This run uses the IHP SG13G2 PDK with a modified .lib file. The gates' delay, capacitance and power values were changed, so the results differ from those of the original IHP SG13G2. The other PDK files (.lef, .gds, wire RC) are unchanged.

--- src/rtl/fifo_rd_stream.sv ---
// FIFO read-side adapter: issues pops to a one-cycle-latency FIFO and presents the
// returned words as a valid/ready stream through a 3-entry skid buffer.
module fifo_rd_stream #(
    parameter int DATA_WIDTH  = 8,
    parameter int COUNT_WIDTH = 16
) (
    input  logic                   clk,
    input  logic                   rst_n,
    input  logic                   enable,
    input  logic                   empty,
    input  logic [DATA_WIDTH-1:0]  dout,
    input  logic                   valid,
    output logic                   rd_en,
    output logic [DATA_WIDTH-1:0]  m_data,
    output logic                   m_valid,
    input  logic                   m_ready,
    output logic [1:0]             occupancy,
    output logic [COUNT_WIDTH-1:0] beat_cnt,
    output logic                   err
);

    logic [DATA_WIDTH-1:0] mem [3];
    logic [1:0]            wr_idx;
    logic [1:0]            rd_idx;
    logic [1:0]            occ;
    logic                  inflight;
    logic                  pop;
    logic                  full_block;
    logic                  wr;
    logic                  bad_valid;
    logic [2:0]            committed;

    function automatic logic [1:0] next_idx(input logic [1:0] idx);
        return (idx == 2'd2) ? 2'd0 : idx + 2'd1;
    endfunction

    // Entries already buffered plus the one still in flight must fit in 3 slots.
    assign committed  = {1'b0, occ} + {2'b00, inflight};
    assign rd_en      = rst_n && enable && !empty && (committed < 3'd3);

    assign m_valid    = (occ != 2'd0);
    assign m_data     = m_valid ? mem[rd_idx] : '0;
    assign occupancy  = occ;

    assign pop        = m_valid && m_ready;
    assign full_block = (occ == 2'd3) && !pop;
    // Unsolicited or overflowing data is flagged and dropped.
    assign bad_valid  = valid && (!inflight || full_block);
    assign wr         = valid && inflight && !full_block;

    always_ff @(posedge clk) begin
        if (wr) begin
            mem[wr_idx] <= dout;
        end
    end

    always_ff @(posedge clk or negedge rst_n) begin
        if (!rst_n) begin
            wr_idx   <= '0;
            rd_idx   <= '0;
            occ      <= '0;
            inflight <= 1'b0;
            beat_cnt <= '0;
            err      <= 1'b0;
        end else begin
            inflight <= rd_en;
            if (wr) begin
                wr_idx <= next_idx(wr_idx);
            end
            if (pop) begin
                rd_idx   <= next_idx(rd_idx);
                beat_cnt <= beat_cnt + COUNT_WIDTH'(1);
            end
            if (wr && !pop) begin
                occ <= occ + 2'd1;
            end else if (pop && !wr) begin
                occ <= occ - 2'd1;
            end
            if (bad_valid) begin
                err <= 1'b1;
            end
        end
    end

endmodule

--- config.mk ---
export PLATFORM = ihp-sg13g2
export DESIGN_NAME = fifo_rd_stream
export DESIGN_NICKNAME = d
export VERILOG_FILES = /design/src/rtl/fifo_rd_stream.sv
export SDC_FILE = /design/constraint.sdc
export NUM_CORES = 1
export LEC_CHECK = 0
export BUFFER_PORTS_ARGS = -buffer_cell sg13g2_buf_2
export CAP_MARGIN = 20
export CELL_PAD_IN_SITES_DETAIL_PLACEMENT = 1
export CELL_PAD_IN_SITES_GLOBAL_PLACEMENT = 1
export CORE_MARGIN = 24
export CORE_UTILIZATION = 45
export DETAILED_ROUTE_END_ITERATION = 12
export HOLD_SLACK_MARGIN = 0.12
export LIB_FILES = /design/modified/sg13g2_stdcell_typ_1p20V_25C.lib
export PLACE_DENSITY = 0.87
export SLEW_MARGIN = 10
export SYNTH_ARGS = -nofsm -noshare
export SYNTH_HDL_FRONTEND = slang
export SYNTH_SLANG_ARGS = --single-unit
--- constraint.sdc ---
create_clock -name clk -period 1.8 [get_ports clk]
set_clock_uncertainty 0.05 [all_clocks]
set_input_delay 0.36 -clock clk [delete_from_list [all_inputs] [get_ports clk]]
set_output_delay 0.36 -clock clk [all_outputs]
set_load 0.05 [all_outputs]
--- ihp-sg13g2_excerpts/config.mk ---
# From ihp-sg13g2/config.mk (excerpt)
# The design's config.mk overrides what is set with ?=.
export DONT_USE_CELLS += \
sg13g2_lgcp_1 \
sg13g2_sighold \
sg13g2_slgcp_1 \
sg13g2_dfrbp_2
export IO_PLACER_V ?= Metal2
export IO_PLACER_H ?= Metal3
export MIN_ROUTING_LAYER    ?= Metal2
export MAX_ROUTING_LAYER    ?= Metal5
--- ihp-sg13g2_excerpts/tech.lef ---
# From ihp-sg13g2/lef/sg13g2_tech.lef (excerpt)
LAYER Metal2
  TYPE ROUTING ;
  DIRECTION VERTICAL ;
  PITCH 0.48 ;
  WIDTH 0.20 ;
END Metal2
LAYER Metal3
  TYPE ROUTING ;
  DIRECTION HORIZONTAL ;
  PITCH 0.42 ;
  WIDTH 0.20 ;
END Metal3
LAYER Metal4
  TYPE ROUTING ;
  DIRECTION VERTICAL ;
  PITCH 0.48 ;
  WIDTH 0.20 ;
END Metal4
LAYER Metal5
  TYPE ROUTING ;
  DIRECTION HORIZONTAL ;
  PITCH 0.42 ;
  WIDTH 0.20 ;
END Metal5
# From ihp-sg13g2/lef/sg13g2_stdcell.lef (excerpt)
SITE CoreSite
  CLASS CORE ;
  SIZE 0.48 BY 3.78 ;
END CoreSite
--- ihp-sg13g2_excerpts/setRC.tcl ---
# From ihp-sg13g2/setRC.tcl (excerpt)
# Resistance in kohm and capacitance in pF, per um of wire. Final timing uses extracted values instead.
set_layer_rc -layer Metal2 -resistance 2.53519E-03 -capacitance 1.69121E-04
set_layer_rc -layer Metal3 -resistance 1.54329E-03 -capacitance 1.82832E-04
set_layer_rc -layer Metal4 -resistance 6.31424E-04 -capacitance 1.66454E-04
set_layer_rc -layer Metal5 -resistance 6.84051E-04 -capacitance 8.57431E-05
set_wire_rc -signal -resistance 2.07259E-03 -capacitance 1.73072E-04
set_wire_rc -clock -resistance 2.48603E-03 -capacitance 1.44812E-04
--- ihp-sg13g2_excerpts/modified/cells.lib ---
/* modified .lib: these are not the original PDK's values */
/* Excerpt of the modified library that the flow read. It holds, for a selection of cell families,
   the type with the most instances after synthesis of run 1. It also covers part of the worst setup
   path after layout of run 1. Some of that path's arcs have their delay table, with only the index
   points near the path's slews and loads. Of an arc's conditions, only those that set its delay on
   the path are kept. The other tables are samples, cut to their first index points. Other cells,
   attributes and tables are omitted. */
/* /design/modified/sg13g2_stdcell_typ_1p20V_25C.lib (modified) */
library (sg13g2_stdcell_typ_1p20V_25C) {
  delay_model : table_lookup;
  capacitive_load_unit (1,pf);
  leakage_power_unit : "1pW";
  time_unit : "1ns";
  voltage_unit : "1V";
  nom_voltage : 1.2;
  power_lut_template (POWER_7x7ds1) {
    variable_1 : input_transition_time;
    variable_2 : total_output_net_capacitance;
  }
  lu_table_template (TIMING_DELAY_7x7ds1) {
    variable_1 : input_net_transition;
    variable_2 : total_output_net_capacitance;
  }
  power_lut_template (passive_POWER_7x1ds1) {
    variable_1 : input_transition_time;
  }
  cell (sg13g2_a21o_1) {
    area : 12.7008;
    cell_leakage_power : 246.942;
    pin (X) {
      direction : "output";
      function : "((A1*A2)+B1)";
      max_capacitance : 0.3;
      timing () {
        related_pin : "A1";
        timing_sense : positive_unate;
        timing_type : combinational;
        cell_rise (TIMING_DELAY_7x7ds1) {
          index_1 ("0.0186, 0.0966, 0.174");
          index_2 ("0.001, 0.0234");
          values ( \
            "0.123576, 0.231734", \
            "0.178464, 0.286812", \
            "0.217363, 0.327429" \
          );
        }
      }
    }
    pin (A1) {
      direction : "input";
      capacitance : 0.002473;
    }
    pin (A2) {
      direction : "input";
      capacitance : 0.00255468;
    }
    pin (B1) {
      direction : "input";
      capacitance : 0.00239478;
    }
  }
  cell (sg13g2_and4_1) {
    area : 14.5152;
    cell_leakage_power : 246.093;
    pin (X) {
      direction : "output";
      function : "(A*B*C*D)";
      max_capacitance : 0.3;
      timing () {
        related_pin : "A";
        timing_sense : positive_unate;
        timing_type : combinational;
        cell_rise (TIMING_DELAY_7x7ds1) {
          index_1 ("0.0186, 0.0966");
          index_2 ("0.001, 0.0234");
          values ( \
            "0.195707, 0.338238", \
            "0.247439, 0.39115" \
          );
        }
      }
    }
    pin (A) {
      direction : "input";
      capacitance : 0.00196691;
    }
    pin (B) {
      direction : "input";
      capacitance : 0.00207151;
    }
    pin (C) {
      direction : "input";
      capacitance : 0.00206769;
    }
    pin (D) {
      direction : "input";
      capacitance : 0.00207429;
    }
  }
  cell (sg13g2_buf_1) {
    area : 7.2576;
    cell_leakage_power : 98.1821;
    pin (X) {
      direction : "output";
      function : "A";
      max_capacitance : 0.3;
    }
    pin (A) {
      direction : "input";
      capacitance : 0.00221812;
    }
  }
  cell (sg13g2_buf_8) {
    area : 23.5872;
    pin (X) {
      direction : "output";
      function : "A";
      max_capacitance : 2.4;
      timing () {
        related_pin : "A";
        timing_sense : positive_unate;
        timing_type : combinational;
        cell_rise (TIMING_DELAY_7x7ds1) {
          index_1 ("0.0186, 0.0966");
          index_2 ("0.001, 0.1872");
          values ( \
            "0.0826882, 0.190492", \
            "0.138644, 0.248189" \
          );
        }
        cell_fall (TIMING_DELAY_7x7ds1) {
          index_1 ("0.0186, 0.0966");
          index_2 ("0.001, 0.1872");
          values ( \
            "0.0933004, 0.190304", \
            "0.148293, 0.247087" \
          );
        }
      }
    }
    pin (A) {
      direction : "input";
      capacitance : 0.00839446;
    }
  }
  cell (sg13g2_dfrbpq_1) {
    area : 48.9888;
    cell_leakage_power : 592.199;
    pin (Q) {
      direction : "output";
      function : "IQ";
      max_capacitance : 0.3;
    }
    pin (CLK) {
      direction : "input";
      capacitance : 0.00216035;
      internal_power () {
        rise_power (passive_POWER_7x1ds1) {
          index_1 ("0.0186, 0.0966");
          values ( \
            "0.00651761, 0.00628969" \
          );
        }
      }
    }
    pin (D) {
      direction : "input";
      capacitance : 0.0011073;
    }
    pin (RESET_B) {
      direction : "input";
      capacitance : 0.00396759;
    }
    ff (IQ,IQN) {
      clear : "RESET_B'";
      clocked_on : "CLK";
      next_state : "D";
    }
  }
  cell (sg13g2_dfrbpq_2) {
    area : 50.8032;
    pin (Q) {
      direction : "output";
      function : "IQ";
      max_capacitance : 0.6;
      timing () {
        related_pin : "CLK";
        timing_sense : non_unate;
        timing_type : rising_edge;
        cell_rise (TIMING_DELAY_7x7ds1) {
          index_1 ("0.0186, 0.0966");
          index_2 ("0.001, 0.0468, 0.078");
          values ( \
            "0.269641, 0.385184, 0.455314", \
            "0.330095, 0.445624, 0.515701" \
          );
        }
      }
    }
    pin (CLK) {
      direction : "input";
      capacitance : 0.00216767;
    }
    pin (D) {
      direction : "input";
      capacitance : 0.00111016;
    }
    pin (RESET_B) {
      direction : "input";
      capacitance : 0.00400196;
    }
    ff (IQ,IQN) {
      clear : "RESET_B'";
      clocked_on : "CLK";
      next_state : "D";
    }
  }
  cell (sg13g2_inv_1) {
    area : 5.4432;
    cell_leakage_power : 101.435;
    pin (Y) {
      direction : "output";
      function : "!(A)";
      max_capacitance : 0.3;
      timing () {
        related_pin : "A";
        timing_sense : negative_unate;
        timing_type : combinational;
        cell_rise (TIMING_DELAY_7x7ds1) {
          index_1 ("0.0186, 0.0966");
          index_2 ("0.001, 0.0234, 0.039");
          values ( \
            "0.0275567, 0.113762, 0.171704", \
            "0.0533768, 0.170688, 0.230938" \
          );
        }
      }
    }
    pin (A) {
      direction : "input";
      capacitance : 0.00232263;
    }
  }
  cell (sg13g2_mux2_1) {
    area : 18.144;
    cell_leakage_power : 204.461;
    pin (X) {
      direction : "output";
      function : "(!S*A0)+(S*A1)";
      max_capacitance : 0.3;
      timing () {
        related_pin : "S";
        timing_sense : negative_unate;
        timing_type : combinational;
        when : "(A0 * !A1)";
        cell_fall (TIMING_DELAY_7x7ds1) {
          index_1 ("0.0186, 0.0966, 0.174");
          index_2 ("0.001, 0.0234");
          values ( \
            "0.275828, 0.407321", \
            "0.342264, 0.473614", \
            "0.384599, 0.515714" \
          );
        }
      }
      internal_power () {
        related_pin : "S";
        rise_power (POWER_7x7ds1) {
          index_1 ("0.0186, 0.0966, 0.174");
          index_2 ("0.001, 0.0234, 0.039");
          values ( \
            "0.00626297, 0.00652559, 0.00654456", \
            "0.00619995, 0.00644924, 0.00648954", \
            "0.00617842, 0.00637886, 0.00642137" \
          );
        }
      }
    }
    pin (A0) {
      direction : "input";
      capacitance : 0.00177955;
    }
    pin (A1) {
      direction : "input";
      capacitance : 0.00184615;
    }
    pin (S) {
      direction : "input";
      capacitance : 0.0032322;
    }
  }
  cell (sg13g2_nand2_1) {
    area : 7.2576;
    cell_leakage_power : 64.9965;
    pin (Y) {
      direction : "output";
      function : "!(A*B)";
      max_capacitance : 0.3;
      timing () {
        related_pin : "A";
        timing_sense : negative_unate;
        timing_type : combinational;
        cell_rise (TIMING_DELAY_7x7ds1) {
          index_1 ("0.0186, 0.0966");
          index_2 ("0.001, 0.0234, 0.039");
          values ( \
            "0.0243083, 0.0929405, 0.139203", \
            "0.046765, 0.138579, 0.186491" \
          );
        }
      }
    }
    pin (A) {
      direction : "input";
      capacitance : 0.0024819;
    }
    pin (B) {
      direction : "input";
      capacitance : 0.00256118;
    }
  }
  cell (sg13g2_nor2_1) {
    area : 7.2576;
    cell_leakage_power : 129.361;
    pin (Y) {
      direction : "output";
      function : "!(A+B)";
      max_capacitance : 0.3;
    }
    pin (A) {
      direction : "input";
      capacitance : 0.0022197;
    }
    pin (B) {
      direction : "input";
      capacitance : 0.00213091;
    }
  }
  cell (sg13g2_nor2_2) {
    area : 10.8864;
    pin (Y) {
      direction : "output";
      function : "!(A+B)";
      max_capacitance : 0.3;
      timing () {
        related_pin : "B";
        timing_sense : negative_unate;
        timing_type : combinational;
        cell_fall (TIMING_DELAY_7x7ds1) {
          index_1 ("0.0966, 0.174, 0.3294, 0.6408");
          index_2 ("0.001, 0.0234");
          values ( \
            "0.0552456, 0.124481", \
            "0.069472, 0.161396", \
            "0.0866265, 0.215006", \
            "0.10835, 0.289645" \
          );
        }
      }
    }
    pin (A) {
      direction : "input";
      capacitance : 0.00423642;
    }
    pin (B) {
      direction : "input";
      capacitance : 0.00409115;
    }
  }
  cell (sg13g2_o21ai_1) {
    area : 9.072;
    cell_leakage_power : 198.825;
    pin (Y) {
      direction : "output";
      function : "!((A1+A2)*B1)";
      max_capacitance : 0.3;
      timing () {
        related_pin : "A2";
        timing_sense : negative_unate;
        timing_type : combinational;
        cell_rise (TIMING_DELAY_7x7ds1) {
          index_1 ("0.0186, 0.0966");
          index_2 ("0.001, 0.0234");
          values ( \
            "0.0789531, 0.292091", \
            "0.118661, 0.340189" \
          );
        }
      }
    }
    pin (A1) {
      direction : "input";
      capacitance : 0.00337155;
    }
    pin (A2) {
      direction : "input";
      capacitance : 0.0033406;
    }
    pin (B1) {
      direction : "input";
      capacitance : 0.00320963;
    }
  }
  cell (sg13g2_tiehi) {
    area : 7.2576;
    cell_leakage_power : 90.5831;
    pin (L_HI) {
      direction : "output";
      function : "1";
    }
  }
  cell (sg13g2_xnor2_1) {
    area : 14.5152;
    cell_leakage_power : 161.657;
    pin (Y) {
      direction : "output";
      function : "!(A^B)";
      max_capacitance : 0.3;
      timing () {
        related_pin : "A";
        timing_sense : non_unate;
        timing_type : combinational;
        cell_rise (TIMING_DELAY_7x7ds1) {
          index_1 ("0.0186, 0.0966, 0.174");
          index_2 ("0.001, 0.0234, 0.039");
          values ( \
            "0.0761545, 0.260981, 0.386886", \
            "0.114713, 0.306016, 0.432431", \
            "0.138666, 0.344914, 0.47242" \
          );
        }
      }
      internal_power () {
        related_pin : "B";
        rise_power (POWER_7x7ds1) {
          index_1 ("0.0186, 0.0966, 0.174");
          index_2 ("0.001, 0.0234, 0.039");
          values ( \
            "0.00596599, 0.0059412, 0.00580585", \
            "0.0057131, 0.00583134, 0.00580261", \
            "0.00571729, 0.0058418, 0.00580055" \
          );
        }
      }
    }
    pin (A) {
      direction : "input";
      capacitance : 0.00365416;
    }
    pin (B) {
      direction : "input";
      capacitance : 0.0033074;
    }
  }
}
# results with the modified .lib
Cells and area after synthesis of run 1, for the excerpt's cell types
Cells by type: dfrbpq_1 (count 48, area 2351.5 sq um); mux2_1 (count 32, area 580.6 sq um); xnor2_1 (count 14, area 203.2 sq um); o21ai_1 (count 14, area 127.0 sq um); nand2_1 (count 11, area 79.8 sq um); nor2_1 (count 10, area 72.6 sq um); inv_1 (count 7, area 38.1 sq um); buf_1 (count 4, area 29.0 sq um); and4_1 (count 2, area 29.0 sq um); a21o_1 (count 2, area 25.4 sq um); tiehi (count 1, area 7.3 sq um); types not in the excerpt (12) (count 35, area 390.1 sq um); total (count 180, area 3933.6 sq um).

Cell delays on the worst setup path of the routed design of run 1
Loads are pin plus wire capacitance. Wire resistance can move a delay away from a plain table lookup.

Kind: reg-to-output. Clock arrival at the launching flip-flop: 0.3527 ns.

Arc by arc: dfrbpq_2 (pins CLK to Q, edges rise to rise, input wire delay 0.0000 ns, slew at the input 0.0700 ns, load capacitance 0.0231 pF, arc delay 0.3651 ns); buf_8 (pins A to X, edges rise to rise, input wire delay 0.0003 ns, slew at the input 0.0945 ns, load capacitance 0.0246 pF, arc delay 0.1510 ns); mux2_1 (pins S to X, edges rise to fall, input wire delay 0.0003 ns, slew at the input 0.0424 ns, load capacitance 0.0072 pF, arc delay 0.3325 ns); o21ai_1 (pins A2 to Y, edges fall to rise, input wire delay 0.0001 ns, slew at the input 0.0913 ns, load capacitance 0.0103 pF, arc delay 0.2080 ns); nor2_2 (pins B to Y, edges rise to fall, input wire delay 0.0002 ns, slew at the input 0.1909 ns, load capacitance 0.0144 pF, arc delay 0.1287 ns); buf_8 (pins A to X, edges fall to fall, input wire delay 0.0003 ns, slew at the input 0.0894 ns, load capacitance 0.0584 pF, arc delay 0.1728 ns).

Arrival: 1.7136 ns. Data required time: 1.3900 ns. Setup slack: -0.3236 ns.

# results with the modified .lib
==> results of run 1 <==
## cell type report
| cell class | instances | share of cell area [%] |
|---|---|---|
| inverter | 7 | 0.772 |
| multi-input combinational | 117 | 30.1 |
| timing repair buffer | 63 | 14.2 |
| tie | 24 | 3.53 |
| clock buffer | 16 | 3.68 |
| sequential | 48 | 47.7 |
## stage by stage
stage               util [%]  setup slack, ns
floorplan                  -           0.0275
global placement        53.9          0.00955
detailed placement      53.9          -0.0621
CTS                     57.6           -0.258
global route            58.4           -0.463
finish                  58.4           -0.324
## synth_stat cells, drive strengths merged
cell	instances
a21o	2
a22oi	1
and2	2
and4	2
buf	7
dfrbpq	48
inv	7
mux2	33
nand2	11
nand2b	8
nand3	7
nand3b	1
nand4	4
nor2	10
nor2b	1
nor3	3
nor4	1
o21ai	14
tiehi	1
xnor2	14
xor2	3
## report_power, final
part	internal, mW	total (mW)	switching, mW
Clock	0.230	0.439	0.209
Sequential	1.13	1.26	0.129
Combinational	0.483	1.10	0.616
## placed cells by master, fill, tap and decap left out, drive strengths merged
master  Yosys  final
xnor2      14     14
nand3       7      7
nor4        1      1
nor2       10     10
mux2       33     33
inv         7      7
tiehi       1     24
and2        2      2
dfrbpq     48     48
buf         7     79
o21ai      14     14
xor2        3      3
nor3        3      3
nand4       4      4
nand3b      1      1
nand2      11     11
and4        2      2
nor2b       1      1
a21o        2      2
a22oi       1      1
nand2b      8      8
## cells by family (layout without fill, tap and decap cells)
group	after synthesis	after routing	synth area share, %
AO/OA/AOI/OAI	17	17	4.15
XOR/XNOR	17	17	6.27
buffers and inverters	14	86	2.81
flip-flops	48	48	59.8
multiplexers	33	33	15.3
other	1	24	0.185
AND/OR/NAND/NOR	50	50	11.5
## flip-flops by register name, summed over array words and instances (netlist names)
signal,flops
beat_cnt,16
rd_idx,2
err,1
occupancy,2
wr_idx,2
mem,24
inflight,1
## what timing repair did
item,in CTS,in global routing
setup endpoints to repair,9,23
gates resized for setup,19,13
setup buffers,4,1
hold endpoints to repair,0,0
pin swaps,2,1
## metal layers
metal	wire (microns)	up-vias	part of all wire, %
Metal4	59	0	0.80
Metal1	-	818	-
Metal5	0	-	0
Metal2	4640	668	63
Metal3	2700	15	36
## critical path, cell delays in order, from the launching register on
cell	delay, ns
dfrbpq_2	0.37
buf_8	0.15
mux2_1	0.33
o21ai_1	0.21
nor2_2	0.13
buf_8	0.17
## final timing paths
check                      slack [ns]    startpoint            to  cells past startpoint
max in group asynchronous        0.73         rst_n  beat_cnt[14]                      3
min reg2reg                      0.42  beat_cnt[15]  beat_cnt[15]                      1
min                              0.27         valid           err                      2
max reg2reg                      0.07  occupancy[0]     mem[0][0]                      6
min in group asynchronous        0.31         rst_n   beat_cnt[7]                      1
max                             -0.32     rd_idx[0]     m_data[3]                      5
==> flow_summary_export.csv, run 1 <==
group,metric,value,unit
finish,nFillCells,516,
floorplanning,core.rowCount,24,
flow_run,maxCapViolCount,0,
floorplanning,die_w,141,microns
detailed_routing,drt_iter0_drc,66,
clock_tree,numCtsBuffers,9,
floorplanning,initial_core_util,46.6,%
clock_tree,htreeDepth,3,
detailed_routing,vias,1501,
synth,synth_top_area_cell,"dfrbpq_1",
power_and_ir_drop,vdd_drop_max,0.00221,V
finish,final_area,0.00494,sq mm
power_and_ir_drop,p_total,2.80,mW
worst_setup_path,worstPathArrival,1.71,ns
worst_setup_path,path_class,"reg -> out",
grt,antenna_found_initial,0,
synth,yosysTopAreaCellShare,59.8,%
floorplanning,well_tap_count,0,
sta,slew-limit-headroom,88.7,%
clock_tree,cts_sinks,48,
grt,grt_pass1_vias,1618,
clock_tree,clk_latency,0.35,ns
clock_tree,clk_pin_slew,0.07,ns
grt,gr-usage-all-layers,5.20,%
finish,multi_input_area,0.00149,sq mm
place,dp.cells,254,
finish,layout-drive-gt1-share,27.6,%
grt,grt_pass1_wl,11300,microns
sta,period_minus_slack,2.12,ns
worst_setup_path,end_kind,"output pin",
detailed_routing,wl_per_cell,26.9,microns
grt,grt-busiest-layer,"Metal2",
place,port_buffers,42,
clock_tree,cts_tree,"built",
sta,rsz0062_at_grt,"true",
synth,synth_seq_cells,48,
synth,synth_area_per_cell,21.9,sq um
place,place_congestion,0.495,
finish,diodes,0,
synth,syn-cell-area,0.00393,sq mm
synth,synthDistinctLibCells,23,
outcome,status,"finished, violations left",
grt,metal4_usage,0,%
finish,final_cells,275,
finish,nets,284,
sta,hold-worst-slack,0.267,ns
clock_tree,ctsHoldBuffers,0,
detailed_routing,drt-vias-per-instance,5.46,
power_and_ir_drop,leakagePower,319,nW
floorplanning,die_y,141,microns
sta,fanout_violations,0,
detailed_routing,antenna_left,0,
place,hpwl,5620,microns
place,placed_area,0.00455,sq mm
worst_setup_path,path_max_fanout,5,
grt,gr-usage-metal3,7.09,%
clock_tree,clockBufferDepth,2,
floorplanning,num_io_pins,43,
detailed_routing,drc,0,
synth,synthCells,180,
grt,grt_max_degree,9,
outcome,violations,"negative setup slack",
grt,grt.overflow.total,0,
sta,max_freq,471,MHz
floorplanning,die_area,0.0200,sq mm
finish,area_growth,25.5,%
worst_setup_path,start_kind,"register",
synth,synth_seq_area_share,59.8,%
floorplanning,core_area,0.00845,sq mm
sta,post-route-period-util,118,%
sta,finalHoldViolCount,0,
detailed_routing,drtPass1Iterations,4,
synth,yosysWarningCount,1,
detailed_routing,drt_wl_total,7400,microns
finish,ff_latch_area,0.00236,sq mm
sta,setup-tns-final,-1.89,ns
sta,tightest_slew,0.282,ns
power_and_ir_drop,p_per_area,566,mW/mm^2
worst_setup_path,cp.required,1.39,ns
synth,synth_area_leaders,"dfrbpq_1 60%, mux2_1 15%, xnor2_1 5.2%",
worst_hold_path,holdCritPathClass,"in -> reg",
sta,drv_slew,0,
grt,grt.metal2_usage,14.6,%
sta,setup_viol_count_final,9,
sta,setup_slack,-0.324,ns
clock_tree,clockRootBuffer,"buf_4",
(Power assumes the default switching activity.)
==> run 2, diff against run 1 <==
--- a/config.mk
+++ b/config.mk
@@ -7,14 +7,12 @@
 export LEC_CHECK = 0
 export BUFFER_PORTS_ARGS = -buffer_cell sg13g2_buf_2
 export CAP_MARGIN = 20
-export CELL_PAD_IN_SITES_DETAIL_PLACEMENT = 1
-export CELL_PAD_IN_SITES_GLOBAL_PLACEMENT = 1
 export CORE_MARGIN = 24
-export CORE_UTILIZATION = 45
+export CORE_UTILIZATION = 49
 export DETAILED_ROUTE_END_ITERATION = 12
 export HOLD_SLACK_MARGIN = 0.12
 export LIB_FILES = /design/modified/sg13g2_stdcell_typ_1p20V_25C.lib
-export PLACE_DENSITY = 0.87
+export PLACE_DENSITY = 0.8
 export SLEW_MARGIN = 10
 export SYNTH_ARGS = -nofsm -noshare
 export SYNTH_HDL_FRONTEND = slang
# results with the modified .lib
==> run 2 against run 1 <==
Against the previous run:
- the flow still finishes with violations (negative setup slack)
- sequential power about the same
- clock power decreased by 4%
- largest cell class unchanged
- via count is 3.3% lower
- register-to-register slack hardly changed
- critical path depth stayed put
==> flow_summary_export.csv, run 2 (synthesized netlist as in run 1, its figures left out) <==
group,metric,value,unit
outcome,status,"finished, violations left",
outcome,violations,"negative setup slack",
grt,grt_pass1_vias,1592,
clock_tree,cts_tree,"built",
worst_setup_path,crit_path_max_incr_delay,0.34,ns
worst_setup_path,worstPathArrival,1.57,ns
floorplanning,die_y,138,microns
finish,final_area,0.00489,sq mm
finish,largest-register,"mem",
worst_setup_path,reg2reg_slack,0.08,ns
sta,setup-tns-final,-1.33,ns
detailed_routing,drtPass1Iterations,4,
detailed_routing,drc,0,
finish,largest_reg_flops,24,
detailed_routing,antenna_left,0,
grt,antenna_found_initial,0,
clock_tree,clockRootBuffer,"buf_4",
grt,gr-usage-all-layers,5.00,%
place,dp.cells,253,
detailed_routing,wl_per_cell,24.0,microns
worst_setup_path,path_max_fanout,8,
worst_setup_path,cp.required,1.39,ns
floorplanning,die_w,138,microns
grt,grt_pass1_wl,10400,microns
sta,tightest_slew,0.258,ns
floorplanning,core.rowCount,23,
place,placed_area,0.00456,sq mm
worst_hold_path,holdCritPathClass,"in -> reg",
worst_setup_path,slowest_stage,"dfrbpq_2",
floorplanning,die_area,0.0189,sq mm
sta,rsz0062_at_grt,"true",
place,place_congestion,0.535,
finish,layout_commonest_cell,"dfrbpq_1",
floorplanning,well_tap_count,0,
worst_setup_path,critical-path-top-delay-family,"flip-flops",
clock_tree,clk_pin_slew,0.06,ns
grt,grt_max_degree,9,
finish,diodes,0,
clock_tree,cts_sinks,48,
sta,finalHoldViolCount,0,
worst_setup_path,end_kind,"output pin",
power_and_ir_drop,leakagePower,296,nW
worst_setup_path,cp_num_buf_inv,2,
floorplanning,core_area,0.00776,sq mm
detailed_routing,drt-vias-per-instance,5.26,
worst_setup_path,start_kind,"register",
power_and_ir_drop,p_per_area,547,mW/mm^2
sta,drv_slew,0,
clock_tree,numCtsBuffers,9,
worst_setup_path,cp_cell_sequence,"buf_8 -> mux2_1 -> o21ai_1 -> nor2_1 -> buf_4",
clock_tree,clk_latency,0.35,ns
sta,slew-limit-headroom,89.7,%
place,port_buffers,42,
detailed_routing,drt_iter0_drc,46,
sta,period_minus_slack,1.98,ns
finish,nets,286,
floorplanning,num_io_pins,43,
clock_tree,htreeDepth,3,
floorplanning,initial_core_util,50.7,%
worst_setup_path,path_class,"reg -> out",
grt,grt.overflow.total,0,
sta,setup_viol_count_final,8,
sta,post-route-period-util,110,%
finish,reg_top3,"mem (24), beat_cnt (16)",
clock_tree,clockBufferDepth,2,
sta,hold-worst-slack,0.255,ns
sta,setup_slack,-0.181,ns
sta,max_freq,505,MHz
finish,layout-drive-gt1-share,24.6,%
detailed_routing,vias,1451,
power_and_ir_drop,vdd_drop_max,0.00396,V
detailed_routing,drt_wl_total,6640,microns
flow_run,maxCapViolCount,0,
finish,area_growth,24.2,%
finish,layout_common_cells,"44 x dfrbpq_1, 37 x buf_2, 32 x mux2_1, 24 x tiehi, 21 x buf_1",
sta,fanout_violations,0,
place,hpwl,5170,microns
finish,final_cells,276,
[run 2: changes by cell type in the layout (fill, tap and decap cells not counted), sizes merged]
cell / previous run / this run
buf: 79 / 80
[run 2: worst paths after layout]
path	start	endpoint	depth (start not counted)
hold reg to reg	beat_cnt[15]	beat_cnt[15]	1
hold / removal	valid	err	2
setup reg to reg	occupancy[0]	mem[1][0]	6
min in group asynchronous	rst_n	beat_cnt[15]	1
max in group asynchronous	rst_n	beat_cnt[3]	2
setup / recovery	rd_idx[0]	m_data[6]	5
[run 2: area by class of cell]
cell class,instances,area [sq um]
repair buffers,65,670
multi-input cells,117,1470
tie cells,24,174
clock buffers,15,174
inverters,7,38.1
flip-flops and latches,48,2360
fillers,390,2880
[run 2: what timing repair did]
| action | in CTS | in global routing |
|---|---|---|
| pin swaps | 3 | 4 |
| hold buffers | 0 | 0 |
| resized for setup | 15 | 2 |
| endpoints found under the setup margin | 16 | 18 |
| setup buffers | 7 | 2 |
[run 2: per-stage QoR]
step	power, mW	worst slack, ns	util, %
6_report	2.67	-0.181	62.9
5_1_grt	2.84	-0.316	62.9
3_3_place_gp	2.16	-0.0359	58.8
3_5_place_dp	2.19	-0.163	58.8
2_1_floorplan	1.87	0.0275	-
4_1_cts	2.70	-0.220	62.8
[run 2: power breakdown]
group,switching [mW],total (mW),internal (mW)
combinational,0.573,0.994,0.421
clock,0.200,0.423,0.223
sequential,0.127,1.26,1.13
total,0.899,2.67,1.78
[run 2: per-layer routing]
layer	GRT usage [%]	routed length, microns	up-vias
Metal4	0	74	0
Metal5	0	0	-
Metal3	8.22	3030	16
Metal2	12.2	3530	618
Metal1	-	-	817
==> run 3, diff against run 2 <==
==> constraint.sdc (replaced) <==
create_clock -name clk -period 2.5 [get_ports clk]
set_clock_uncertainty 0.05 [all_clocks]
set_input_delay 0.5 -clock clk [delete_from_list [all_inputs] [get_ports clk]]
set_output_delay 0.5 -clock clk [all_outputs]
set_load 0.05 [all_outputs]
# results with the modified .lib
==> run 3 against run 2 <==
Against the previous run:
- the run now ends clean
- via count down 6.5%
- sequential power down 28%
- worst hold slack better by 0.14 ns
- routed wire length down 3.9%
- first-iteration DRC count up 41%
- sequential share of layout area up 2.5 points
- die area unchanged
- clock power down 37%
- cell area down 5.2%
- global-route usage down 0.21 points
- sequential cell count unchanged
- combinational power down 37%
==> flow_summary_export.csv, run 3 (synthesized netlist as in run 1, its figures left out) <==
group,metric,value,unit
worst_setup_path,reg2reg_slack,0.61,ns
detailed_routing,antenna_left,0,
finish,final_cells,258,
sta,setup_viol_count_final,0,
grt,grt_pass1_vias,1489,
grt,antenna_found_initial,0,
power_and_ir_drop,p_total,1.80,mW
sta,rsz0062_at_grt,"false",
sta,setup-tns-final,0,ns
clock_tree,numCtsBuffers,9,
worst_setup_path,reg2regPathDepth,5,
worst_hold_path,holdCritPathClass,"in -> reg",
finish,largest_reg_flops,24,
finish,nets,274,
detailed_routing,wl_per_cell,24.7,microns
floorplanning,core_area,0.00776,sq mm
clock_tree,cts_sinks,48,
floorplanning,num_io_pins,43,
grt,grt.overflow.total,0,
grt,gr-usage-all-layers,4.79,%
grt,grt_pass1_wl,9970,microns
detailed_routing,drc,0,
place,port_buffers,42,
outcome,status,"finished clean",
sta,setup_slack,0.188,ns
clock_tree,cts_setup_buffers,0,
worst_hold_path,holdPathEnd,"err",
worst_hold_path,holdPathStages,2,
finish,reg_top3,"mem (24), beat_cnt (16)",
flow_run,maxCapViolCount,0,
place,place_congestion,0.510,
floorplanning,die_y,138,microns
floorplanning,core.rowCount,23,
sta,tightest_slew,0.368,ns
worst_setup_path,critical-path-top-delay-family,"buffers and inverters",
clock_tree,clk_pin_slew,0.06,ns
finish,multi_input_area,0.00147,sq mm
worst_setup_path,slowest_stage,"mux2_1",
worst_setup_path,start_kind,"register",
detailed_routing,drt-vias-per-instance,5.26,
clock_tree,ctsHoldBuffers,0,
clock_tree,clockRootBuffer,"buf_4",
worst_setup_path,r2r_start,"occupancy[0]",
clock_tree,htreeDepth,3,
finish,largest-register,"mem",
sta,slew-limit-headroom,85.3,%
floorplanning,initial_core_util,50.7,%
sta,drv_slew,0,
sta,max_freq,433,MHz
floorplanning,well_tap_count,0,
clock_tree,cts_resized,0,
place,pre_cts_ws,0.384,ns
detailed_routing,drtPass1Iterations,4,
place,dp.cells,249,
power_and_ir_drop,leakagePower,318,nW
worst_hold_path,hp-start,"valid",
clock_tree,cts_tree,"built",
place,placed_area,0.00449,sq mm
power_and_ir_drop,vdd_drop_max,0.00247,V
sta,post-route-period-util,92.5,%
detailed_routing,drt_iter0_drc,65,
worst_setup_path,worstPathArrival,1.76,ns
worst_setup_path,crit_path_max_incr_delay,0.37,ns
worst_setup_path,cp.required,1.95,ns
sta,finalHoldViolCount,0,
finish,layout_commonest_cell,"dfrbpq_1",
power_and_ir_drop,p_per_area,389,mW/mm^2
worst_setup_path,path_class,"reg -> out",
detailed_routing,drt_wl_total,6380,microns
worst_setup_path,reg2reg_to,"mem[0][4]",
finish,nFillCells,396,
finish,final_area,0.00463,sq mm
finish,area_growth,17.7,%
grt,grt_max_degree,9,
clock_tree,clk_latency,0.35,ns
worst_setup_path,end_kind,"output pin",
finish,layout-drive-gt1-share,21.7,%
place,hpwl,5050,microns
floorplanning,die_area,0.0189,sq mm
sta,fanout_violations,0,
finish,diodes,0,
sta,period_minus_slack,2.31,ns
detailed_routing,vias,1356,
floorplanning,die_w,138,microns
finish,ff_latch_area,0.00235,sq mm
worst_setup_path,path_max_fanout,8,
clock_tree,clockBufferDepth,2,
finish,layout_common_cells,"48 x dfrbpq_1, 42 x buf_2, 32 x mux2_1, 24 x tiehi",
worst_setup_path,cp_num_buf_inv,2,
worst_setup_path,cp_cell_sequence,"buf_4 -> mux2_1 -> o21ai_1 -> nor2_1 -> buf_2",
## run 3: worst max path at each step
stage                 start   endpoint  slack (ns)  cells after the start
6_report          rd_idx[0]  m_data[0]        0.19                      5
5_1_grt           rd_idx[0]  m_data[4]        0.01                      5
3_3_place_gp        m_ready  mem[1][5]        0.46                      6
4_1_cts        occupancy[0]    m_valid         0.1                      4
2_1_floorplan  occupancy[1]  m_data[0]        0.48                      3
3_5_place_dp        m_ready  mem[0][4]        0.38                      6
## run 3: through the flow
step | util (%) | hold slack, ns
after global routing | 59.7 | 0.378
final | 59.7 | 0.400
after detailed placement | 57.9 | 0.391
after floorplan | - | 0.421
after global placement | 57.9 | 0.374
after CTS | 59.5 | 0.390
## run 3: final cells by class
| class | instances | area share (%) |
|---|---|---|
| Sequential cell | 48 | 50.8 |
| Clock buffer | 9 | 2.82 |
| Inverter | 7 | 0.823 |
| Multi-Input combinational cell | 117 | 31.7 |
| Timing Repair Buffer | 53 | 10.1 |
| Tie cell | 24 | 3.76 |
## run 3: routing by layer
metal	part of all wire (%)	wire length [microns]	vias to the layer above	global-route usage (%)
Metal2	54	3430	565	11.9
Metal5	0	0	-	0
Metal1	-	-	785	-
Metal3	46	2910	6	7.78
Metal4	0.53	34	0	0
## run 3: worst register-to-register path: cells and delay by family (launching register included)
| kind | cells | stage delay (ns) |
|---|---|---|
| buffers and inverters | 1 | 0.31 |
| AND/OR/NAND/NOR | 3 | 0.43 |
| flip-flops | 1 | 0.43 |
| multiplexers | 1 | 0.46 |
## run 3: power breakdown
part	internal [mW]	total [mW]	switching [mW]
logic	0.240	0.630	0.390
registers	0.813	0.906	0.0939
clock network	0.133	0.265	0.131
total	1.19	1.80	0.615
